$ cat config.mk
export PLATFORM = ihp-sg13g2
export DESIGN_NAME = serial_tx
export DESIGN_NICKNAME = d
export VERILOG_FILES = /design/src/rtl/serial_tx.sv
export SDC_FILE = /design/constraint.sdc
export NUM_CORES = 1
export LEC_CHECK = 0
export CAP_MARGIN = 30
export CORE_AREA = 35 35 98 101
export DETAILED_ROUTE_END_ITERATION = 10
export DIE_AREA = 0 0 133 136
export DONT_BUFFER_PORTS = 1
export HOLD_SLACK_MARGIN = 0.05
export SLEW_MARGIN = 20
export SYNTH_ARGS = -nofsm -noshare
export SYNTH_HDL_FRONTEND = slang
export SYNTH_SLANG_ARGS = --single-unit
export TNS_END_PERCENT = 50
$ cat constraint.sdc
create_clock -name clk -period 1.2 [get_ports clk]
set_input_delay 0.12 -clock clk [delete_from_list [all_inputs] [get_ports clk]]
set_output_delay 0.12 -clock clk [all_outputs]
set_load 0.1 [all_outputs]
$ cat src/rtl/serial_tx.sv
// serial_tx: valid/ready parallel-in, single-wire serial-out transmitter.
// Frame is start(0), DATA_W data bits LSB first, stop(1); each bit lasts CLK_DIV clocks.
module serial_tx #(
  parameter int unsigned DATA_W  = 8,
  parameter int unsigned CLK_DIV = 4
) (
  input  logic              clk,
  input  logic              rst_n,
  input  logic [DATA_W-1:0] tx_data,
  input  logic              tx_valid,
  output logic              tx_ready,
  output logic              tx_out,
  output logic              busy,
  output logic              frame_done
);

  localparam int unsigned DIV_W = (CLK_DIV > 1) ? $clog2(CLK_DIV) : 1;
  localparam int unsigned BIT_W = (DATA_W > 1) ? $clog2(DATA_W) : 1;
  localparam logic [DIV_W-1:0] DIV_LAST = DIV_W'(CLK_DIV - 1);
  localparam logic [BIT_W-1:0] BIT_LAST = BIT_W'(DATA_W - 1);

  typedef enum logic [1:0] {
    IDLE,
    START,
    DATA,
    STOP
  } state_t;

  state_t            state_q;
  logic [DIV_W-1:0]  div_cnt_q;
  logic [BIT_W-1:0]  bit_cnt_q;
  logic [DATA_W-1:0] shift_q;
  logic [DATA_W-1:0] shift_d;
  logic              tx_out_q;
  logic              frame_done_q;

  // Next data bit is taken from the shifted word so DATA_W=1 needs no special case.
  always_comb begin
    shift_d = shift_q >> 1;
  end

  always_ff @(posedge clk) begin
    if (!rst_n) begin
      state_q      <= IDLE;
      div_cnt_q    <= '0;
      bit_cnt_q    <= '0;
      shift_q      <= '0;
      tx_out_q     <= 1'b1;
      frame_done_q <= 1'b0;
    end else begin
      frame_done_q <= 1'b0;
      if (state_q == IDLE) begin
        if (tx_valid) begin
          shift_q   <= tx_data;
          state_q   <= START;
          div_cnt_q <= '0;
          tx_out_q  <= 1'b0;
        end
      end else if (div_cnt_q == DIV_LAST) begin
        div_cnt_q <= '0;
        case (state_q)
          START: begin
            state_q   <= DATA;
            bit_cnt_q <= '0;
            tx_out_q  <= shift_q[0];
          end
          DATA: begin
            if (bit_cnt_q == BIT_LAST) begin
              state_q  <= STOP;
              tx_out_q <= 1'b1;
            end else begin
              shift_q   <= shift_d;
              bit_cnt_q <= bit_cnt_q + BIT_W'(1);
              tx_out_q  <= shift_d[0];
            end
          end
          STOP: begin
            state_q      <= IDLE;
            frame_done_q <= 1'b1;
          end
          default: begin
            state_q <= IDLE;
          end
        endcase
      end else begin
        div_cnt_q <= div_cnt_q + DIV_W'(1);
      end
    end
  end

  assign tx_ready   = (state_q == IDLE);
  assign busy       = (state_q != IDLE);
  assign tx_out     = tx_out_q;
  assign frame_done = frame_done_q;

endmodule
==> flow_summary_export.csv, run 1 <==
group,metric,value,unit
power,p_seq_frac,0.701,
power,comb_power_share,0.103,
power,clockPowerShare,0.195,
cts,clk_pin_slew,0.05,ns
setup_path,cp.arrival,1.11,ns
synth,netlist_top_cells_area,"dfrbpq_1 (49%), mux2_1 (7.5%), nand4_1 (7.1%)",
global_routing,grt_max_degree,19,
place,dp_hpwl,2450,um
die,ioPinCount,15,
synth,yosysTopAreaCell,"dfrbpq_1",
setup_path,start_kind,"register",
sta,period_share,0.880,
detailed_routing,wl_metal3,1400,um
global_routing,grtUsageTotal,0.0251,
sta,fin_skew,0.00870,ns
sta,slew_viol_final,0,
detailed_routing,wirelength,3190,um
detailed_routing,vias,784,
die,rows,16,
sta,worst_slew_pin_slew,0.423,ns
detailed_routing,drt_pass1_iterations,4,
sta,finalSetupViolations,0,
cts,post-cts-setup-buffers,0,
detailed_routing,wl_per_cell,22.8,um
power,p_leak,119,nW
die,die_width,133,um
place,gp_congestion,0.474,
synth,synth_top_area_share,0.490,
detailed_routing,vias_per_cell,5.60,
finish,syn_to_final_growth,16.9,%
cts,cts_root_buffer,"buf_2",
die,core_area,3800,um2
sta,tns,0,ns
synth,synth_cells,106,
finish,fillers,236,
synth,yosys_warnings,1,
global_routing,gr-total-overflow,0,
die,die_area,18100,um2
power,p_sw,0.000220,W
power,p_int,0.000923,W
finish,antenna_cells,0,
detailed_routing,postRouteAntennaNets,0,
power,p_sw_frac,0.193,
power,max-vdd-ir-drop,6050,uV
run,drv_cap,0,
die,n_tap_cell,0,
detailed_routing,wl_metal2,1770,um
synth,ys_seq_area_frac,0.490,
sta,fmax,0.947,GHz
setup_path,cp-end-kind,"register",
sta,finalHoldViolations,0,
synth,syn_area,1700,um2
cts,clk_path_buf_depth,2,
global_routing,antenna_found_initial,0,
sta,drv_fanout,0,
place,io_buffers,0,
synth,syn_area_per_cell,16.0,um2
detailed_routing,drt_iter0_drc,21,
finish,fin_util,0.522,
sta,slew_headroom,0.831,
detailed_routing,drc,0,
global_routing,grt_pass1_wl,4900,um
cts,cts-htree-levels,2,
run_status,status,"finished, final reports clean",
setup_path,critPathRequiredTime,1.26,ns
cts,cts_tree,"built",
die,die_h,136,um
cts,cts_made_buffers,5,
setup_path,cp_max_fo,8,
sta,period_needed,1.06,ns
cts,clk-insertion-delay-late,0.19,ns
die,initial_core_util,0.447,
finish,drive_gt1_frac,0.0857,
detailed_routing,wl_metal4,17,um
sta,rsz0062_at_grt,"false",
synth,ys_seq_elements,17,
global_routing,grt_pass1_vias,758,
power,power_density,576,nW/um2
finish,nNetsFinal,150,
cts,cts_sinks,17,
synth,yosys.cell_types.count,21,
min_path,min_path_type,"input port to register",
setup_path,critPathKind,"register to register",
cell families (layout without fill, tap and decap cells):
family / after synthesis / count (layout) / share of synthesized area
AOI/OAI and AO/OA: 21 / 21 / 0.112
buffers and inverters: 9 / 27 / 0.0438
DFF: 17 / 17 / 0.490
muxes: 7 / 7 / 0.0748
other: 1 / 17 / 0.00427
and+or+nand+nor: 51 / 51 / 0.275
layout by cell type, fill, tap and decap left out, types with 2 or more instances in the layout:
cell           synthesis  layout
nand2_1               14      14
nand3_1                5       5
mux2_1                 7       7
buf_1                  2       9
nand4_1               11      11
nor3_1                 5       5
nand3b_1               2       2
tiehi                  1      17
or2_1                  2       2
o21ai_1               13      13
dfrbpq_1              17      17
a21oi_1                8       8
dlygate4sd3_1          0       2
buf_4                  2       2
nand2b_1               4       4
buf_2                  1       6
inv_1                  4       6
nor2_1                 4       4
worst max-delay path: stages, from the launching register on:
cell and delay (ns):
dfrbpq_1 0.24, nor2b_2 0.15, nand4_1 0.19, and2_1 0.21
o21ai_1 0.13
what timing repair did:
| item | in CTS | in global routing |
|---|---|---|
| hold endpoints to repair | 10 | 0 |
| hold buffers | 2 | 0 |
| resized for setup | 0 | 2 |
| endpoints found under the setup margin | 0 | 1 |
cell usage after synthesis, drive strengths merged:
cell type  number
nand4          11
and3            1
or2             2
inv             4
buf             5
tiehi           1
nand2b          4
and2            1
dfrbpq         17
nor2b           1
nand3           5
mux2            7
nor3            5
nand2          14
nand3b          2
a21oi           8
o21ai          13
nor2            5
sequential cells by signal, indices dropped and copies added, names as in the netlist:
| signal | count |
|---|---|
| tx_out | 1 |
| shift_q | 8 |
| frame_done | 1 |
| state_q | 2 |
| bit_cnt_q | 3 |
| div_cnt_q | 2 |
final cells by class:
cell class	count	area (um2)	share of cell area
Sequential cell	17	833	0.420
Multi-Input combinational cell	79	784	0.395
Timing Repair Buffer	15	160	0.0804
Tie cell	17	123	0.0622
Clock buffer	5	45.4	0.0229
Inverter	4	23.6	0.0119
Clock inverter	3	16.3	0.00823
stage by stage:
| step | setup slack, ns | instance area (um2) | instances | hold slack [ns] | total power (W) |
|---|---|---|---|---|---|
| after floorplan | 0.0425 | 1820 | 122 | 0.233 | 0.000905 |
| after global placement | 0.202 | 1860 | 127 | 0.228 | 0.000919 |
| after detailed placement | 0.177 | 1860 | 127 | 0.225 | 0.000920 |
| after CTS | 0.0107 | 1960 | 137 | 0.0687 | 0.00115 |
| after global routing | 0.0783 | 1980 | 140 | 0.0595 | 0.00119 |
| final | 0.144 | 1980 | 140 | 0.0789 | 0.00114 |
power groups by stage:
stage,Combinational (W),Clock (W),Sequential [W]
6_report,0.000118,0.000223,0.000802
3_5_place_dp,0.000106,0,0.000815
4_1_cts,0.000114,0.000233,0.000801
5_1_grt,0.000129,0.000257,0.000802
2_1_floorplan,0.0000831,0,0.000822
3_3_place_gp,0.000105,0,0.000814
routing by layer:
layer	track usage	part of all wire
Metal3	0.0414	0.44
Metal5	0	0
Metal4	0	0.0053
Metal2	0.0614	0.56
final timing paths:
kind | start | endpoint | slack (ns) | cells past startpoint
max | state_q[1]$_SDFFE_PN0P_ | shift_q[1]$_SDFFE_PN0P_ | 0.14 | 4
min | rst_n | tx_out$_SDFFE_PN1P_ | 0.08 | 2
max reg2reg | state_q[1]$_SDFFE_PN0P_ | shift_q[1]$_SDFFE_PN0P_ | 0.14 | 4
min reg2reg | shift_q[6]$_SDFFE_PN0P_ | shift_q[6]$_SDFFE_PN0P_ | 0.30 | 2
Note: power is estimated with default switching activity, not from simulation.
==> run 2, diff against run 1 <==
--- a/config.mk
+++ b/config.mk
@@ -11,6 +11,7 @@
 export DIE_AREA = 0 0 133 136
 export DONT_BUFFER_PORTS = 1
 export HOLD_SLACK_MARGIN = 0.05
+export REMOVE_ABC_BUFFERS = 1
 export SLEW_MARGIN = 20
 export SYNTH_ARGS = -nofsm -noshare
 export SYNTH_HDL_FRONTEND = slang
==> run 2 against run 1 <==
  * Global-route usage about the same
  * Clock skew about the same
  * Core utilization fell by 0.38 points
  * Die area stayed put
  * Total power down 0.15%
  * Register-to-register slack gained 0.03 ns
  * Fmax down 5.2%
  * First-iteration DRC count increased by 90%
  * Clock power hardly changed
  * Non-clock buffer count grew 1
  * Final area decreased by 0.73%
  * Routed wire length up 1.4%
  * Critical endpoint is now busy
  * Largest cell class unchanged
==> flow_summary_export.csv, run 2 (synthesized netlist as in run 1, its figures left out) <==
group,metric,value,unit
run_status,status,"finished, final reports clean",
finish,layoutNonFillerInstCount,141,
detailed_routing,drc,0,
min_path,min_from,"rst_n",
finish,nNetsFinal,151,
detailed_routing,wl_metal4,101,um
place,io_buffers,0,
finish,reg_top3,"shift_q: 8 flops, bit_cnt_q: 3 flops",
cts,cts-htree-levels,2,
place,dp_hpwl,2420,um
setup_path,cp_max_fo,7,
sta,worst_slew_pin_slew,0.431,ns
cts,clk-insertion-delay-late,0.19,ns
die,ioPinCount,15,
die,rows,16,
global_routing,grt_pass1_wl,4990,um
place,dpl_cell_area,1840,um2
finish,largest_reg_flops,8,
detailed_routing,wl_metal2,1790,um
sta,period_share,0.929,
power,max-vdd-ir-drop,3560,uV
global_routing,antenna_found_initial,0,
power,p_leak,120,nW
cts,cts_made_buffers,5,
setup_path,reg2reg_depth,4,
finish,final_cell_area,1970,um2
sta,slew_viol_final,0,
setup_path,cp.arrival,0.99,ns
detailed_routing,wl_per_cell,22.9,um
cts,cts_sinks,17,
sta,fmax,0.897,GHz
finish,seqCellArea,833,um2
finish,syn_to_final_growth,16.0,%
cts,ctsResizeCount,0,
global_routing,grtUsageTotal,0.0256,
sta,fin_skew,0.00864,ns
global_routing,grt_max_degree,17,
die,core_area,3800,um2
finish,largest-register,"shift_q",
setup_path,rr_endpoint,"shift_q[6]$_SDFFE_PN0P_",
detailed_routing,vias_per_cell,5.87,
detailed_routing,drt_pass1_iterations,4,
setup_path,start_kind,"register",
sta,period_needed,1.11,ns
global_routing,gr-total-overflow,0,
sta,finalHoldViolations,0,
min_path,min_path_type,"input port to register",
cts,cts_root_buffer,"buf_2",
sta,slew_headroom,0.828,
finish,drive_gt1_frac,0.0638,
sta,finalSetupViolations,0,
run,drv_cap,0,
setup_path,critPathKind,"register to primary output",
cts,clk_path_buf_depth,2,
place,dpl.cell_count,127,
die,die_h,136,um
die,initial_core_util,0.447,
detailed_routing,vias,827,
min_path,whs_path_depth,2,
setup_path,r2r_slack,0.17,ns
cts,clk_pin_slew,0.05,ns
detailed_routing,drt_iter0_drc,40,
finish,antenna_cells,0,
sta,holdWs,0.0818,ns
die,n_tap_cell,0,
sta,rsz0062_at_grt,"false",
min_path,holdPathEnd,"tx_out$_SDFFE_PN1P_",
place,gp_congestion,0.472,
cts,post-cts-setup-buffers,0,
power,p_total,0.00114,W
finish,fillers,227,
setup_path,critPathRequiredTime,1.08,ns
power,power_density,579,nW/um2
setup_path,cp-end-kind,"primary output",
setup_path,regToRegStartpoint,"state_q[0]$_SDFFE_PN0P_",
detailed_routing,postRouteAntennaNets,0,
global_routing,grt_pass1_vias,810,
die,die_width,133,um
sta,drv_fanout,0,
die,die_area,18100,um2
cts,cts_tree,"built",
finish,multi_input_area,784,um2
detailed_routing,wirelength,3230,um
finish,fin_util,0.518,
detailed_routing,wl_metal3,1340,um
finish,final_cell_mix,"dfrbpq_1 (17), tiehi (17), nand2_1 (14)",
-- run 2: changes by cell type in the layout (fill, tap and decap cells not counted), sizes merged --
| cell | delta |
|---|---|
| dlygate4sd3 | +1 |
-- run 2: worst max-delay path by stage --
stage / start / to / slack (ns) / cells past startpoint
CTS: state_q[0]$_SDFFE_PN0P_ / busy / 0.06 / 4
global placement: state_q[1]$_SDFFE_PN0P_ / shift_q[6]$_SDFFE_PN0P_ / 0.18 / 4
detailed placement: state_q[1]$_SDFFE_PN0P_ / shift_q[6]$_SDFFE_PN0P_ / 0.17 / 4
finish: state_q[0]$_SDFFE_PN0P_ / busy / 0.09 / 4
global route: state_q[1]$_SDFFE_PN0P_ / busy / 0.002 / 4
floorplan: state_q[0]$_SDFFE_PN0P_ / div_cnt_q[1]$_SDFFE_PN0P_ / -0.40 / 4
-- run 2: what timing repair did --
item,4_1_cts,5_1_grt
hold buffers,3,0
setup endpoints to repair,0,1
hold endpoints to repair,9,0
-- run 2: where the power goes --
| group | internal, W | total [W] | switching [W] |
|---|---|---|---|
| clock | 0.0000903 | 0.000223 | 0.000133 |
| combinational | 0.0000423 | 0.000116 | 0.0000737 |
| sequential | 0.000789 | 0.000802 | 0.0000129 |
| total | 0.000922 | 0.00114 | 0.000219 |
-- run 2: final cells by class --
| cell class | count | share of cell area |
|---|---|---|
| flip-flops and latches | 17 | 0.423 |
| multi-input cells | 79 | 0.398 |
| repair buffers | 16 | 0.0746 |
| tie cells | 17 | 0.0626 |
| clock buffers | 5 | 0.0230 |
| inverters | 4 | 0.0110 |
| clock inverters | 3 | 0.00829 |
-- run 2: critical path, cell delays in order (launching register included) --
cell,delay (ns)
dfrbpq_1,0.22
nor2_2,0.17
buf_2,0.17
inv_1,0.05
buf_2,0.19
-- run 2: per-layer routing --
metal | global-route usage | vias up | part of all wire
Metal1 | - | 442 | -
Metal2 | 0.0667 | 366 | 0.55
Metal3 | 0.0391 | 19 | 0.42
Metal4 | 0 | 0 | 0.031
Metal5 | 0 | - | 0
-- run 2: through the flow --
stage	worst slack [ns]	setup TNS, ns
4_1_cts	0.0561	0
5_1_grt	0.00181	0
6_report	0.0855	0
2_1_floorplan	-0.398	-2.76
3_5_place_dp	0.175	0
3_3_place_gp	0.182	0
==> run 3, diff against run 2 <==
==> constraint.sdc (replaced) <==
create_clock -name clk -period 1.15 [get_ports clk]
set_input_delay 0.115 -clock clk [delete_from_list [all_inputs] [get_ports clk]]
set_output_delay 0.115 -clock clk [all_outputs]
set_load 0.1 [all_outputs]
==> run 3 against run 2 <==
  * Total power grew 4.5%
  * Combinational power grew 6%
  * Critical endpoint unchanged
  * Clock power grew 4%
  * First-iteration DRC count shrank 2.5%
  * Largest cell class unchanged
==> flow_summary_export.csv, run 3 (synthesized netlist as in run 1, its figures left out) <==
group,metric,value,unit
finish,nNetsFinal,151,
finish,fillers,233,
finish,layoutNonFillerInstCount,141,
min_path,min_path_type,"input port to register",
run_status,status,"finished, final reports clean",
place,dpl.cell_count,127,
sta,fin_skew,0.00552,ns
cts,cts_root_buffer,"buf_2",
sta,rsz0062_at_grt,"false",
run,drv_cap,0,
finish,drive_gt1_frac,0.0709,
cts,cts_sinks,17,
power,p_seq_frac,0.702,
die,die_width,133,um
die,core_area,3800,um2
power,p_sw_frac,0.193,
global_routing,antenna_found_initial,0,
finish,largest_reg_flops,8,
setup_path,cp.arrival,0.93,ns
power,p_sw,0.000230,W
cts,clk_path_buf_depth,2,
setup_path,cp_max_fo,6,
global_routing,grt_max_degree,18,
finish,largest-register,"shift_q",
power,p_leak,118,nW
finish,final_cell_mix,"dfrbpq_1 (17), tiehi (17), nand2_1 (14)",
detailed_routing,drc,0,
detailed_routing,drt_pass1_iterations,4,
cts,clk_pin_slew,0.06,ns
sta,fmax,0.955,GHz
detailed_routing,vias,827,
detailed_routing,wl_per_cell,23.7,um
power,p_total,0.00119,W
cts,cts-htree-levels,2,
global_routing,grtUsageTotal,0.0263,
min_path,whs_path_depth,2,
sta,finalHoldViolations,0,
setup_path,rr_endpoint,"shift_q[6]$_SDFFE_PN0P_",
sta,finalSetupViolations,0,
place,dpl_cell_area,1860,um2
sta,tns,0,ns
power,max-vdd-ir-drop,4420,uV
cts,clk-insertion-delay-late,0.19,ns
setup_path,start_kind,"register",
power,clockPowerShare,0.194,
setup_path,crit_end,"busy",
sta,slew_viol_final,0,
die,ioPinCount,15,
sta,worst_slew_pin_slew,0.421,ns
sta,period_share,0.910,
sta,period_needed,1.05,ns
sta,slew_headroom,0.832,
die,rows,16,
sta,drv_fanout,0,
power,p_int,0.000963,W
finish,antenna_cells,0,
finish,reg_top3,"shift_q: 8 flops, bit_cnt_q: 3 flops",
setup_path,regToRegStartpoint,"bit_cnt_q[1]$_SDFFE_PN0P_",
finish,final_cell_area,1990,um2
setup_path,reg2reg_depth,6,
detailed_routing,wirelength,3340,um
finish,syn_to_final_growth,17.3,%
cts,cts_tree,"built",
die,die_h,136,um
global_routing,gr-total-overflow,0,
setup_path,critPathRequiredTime,1.03,ns
setup_path,r2r_slack,0.15,ns
die,initial_core_util,0.447,
power,power_density,599,nW/um2
power,comb_power_share,0.103,
setup_path,cp-end-kind,"primary output",
global_routing,grt_pass1_wl,5180,um
place,gp_congestion,0.474,
place,io_buffers,0,
setup_path,critPathKind,"register to primary output",
die,die_area,18100,um2
place,dp_hpwl,2500,um
detailed_routing,postRouteAntennaNets,0,
setup_path,crit_path_start,"state_q[1]$_SDFFE_PN0P_",
cts,ctsResizeCount,0,
detailed_routing,drt_iter0_drc,39,
detailed_routing,vias_per_cell,5.87,
cts,cts_made_buffers,5,
global_routing,grt_pass1_vias,825,
die,n_tap_cell,0,
-- run 3: changes by cell type in the layout (fill, tap and decap cells not counted) --
cell   before  now
buf_1      11   10
buf_2       7    6
buf_4       0    1
buf_8       0    1
-- run 3: per-stage QoR --
stage	utilization	setup WS, ns	hold WS (ns)
4_1_cts	0.518	0.0684	0.0619
2_1_floorplan	-	-0.448	0.205
3_3_place_gp	0.489	0.108	0.220
6_report	0.524	0.103	0.0697
5_1_grt	0.524	0.0132	0.0626
3_5_place_dp	0.489	0.112	0.224
-- run 3: cell type report --
| type | instances | area [um2] | area share |
|---|---|---|---|
| Inverter | 4 | 21.8 | 0.0109 |
| Sequential cell | 17 | 833 | 0.418 |
| Clock inverter | 3 | 16.3 | 0.00820 |
| Timing Repair Buffer | 16 | 169 | 0.0847 |
| Tie cell | 17 | 123 | 0.0619 |
| Clock buffer | 5 | 45.4 | 0.0228 |
| Multi-Input combinational cell | 79 | 784 | 0.393 |
-- run 3: timing repair --
| action | in CTS | in global routing |
|---|---|---|
| hold buffers | 3 | 0 |
| setup endpoints to repair | 0 | 1 |
| endpoints found under the hold margin | 10 | 0 |
| setup buffers | 0 | 1 |
-- run 3: worst max-delay path: stages (launching register included) --
cell	delay, ns
dfrbpq_1	0.21
nor2_2	0.09
buf_1	0.17
inv_1	0.08
buf_2	0.20
-- run 3: power groups by stage --
stage	sequential, W	combinational [W]	clock [W]
3_5_place_dp	0.000850	0.000110	0
3_3_place_gp	0.000849	0.000109	0
4_1_cts	0.000837	0.000122	0.000243
6_report	0.000837	0.000123	0.000232
5_1_grt	0.000837	0.000135	0.000262
2_1_floorplan	0.000857	0.0000776	0
-- run 3: routing by layer --
| metal | part of all wire | up-vias | global-route usage | wire length [um] |
|---|---|---|---|---|
| Metal5 | 0 | - | 0 | 0 |
| Metal4 | 0.036 | 0 | 0 | 119 |
| Metal3 | 0.40 | 21 | 0.0389 | 1340 |
| Metal2 | 0.56 | 364 | 0.0700 | 1870 |
| Metal1 | - | 442 | - | - |
-- run 3: how the worst min path moves through the flow --
stage               start                   endpoint
floorplan           rst_n  bit_cnt_q[0]$_SDFFE_PN0P_
global placement    rst_n  bit_cnt_q[0]$_SDFFE_PN0P_
detailed placement  rst_n  bit_cnt_q[0]$_SDFFE_PN0P_
CTS                 rst_n        tx_out$_SDFFE_PN1P_
global route        rst_n        tx_out$_SDFFE_PN1P_
finish              rst_n        tx_out$_SDFFE_PN1P_
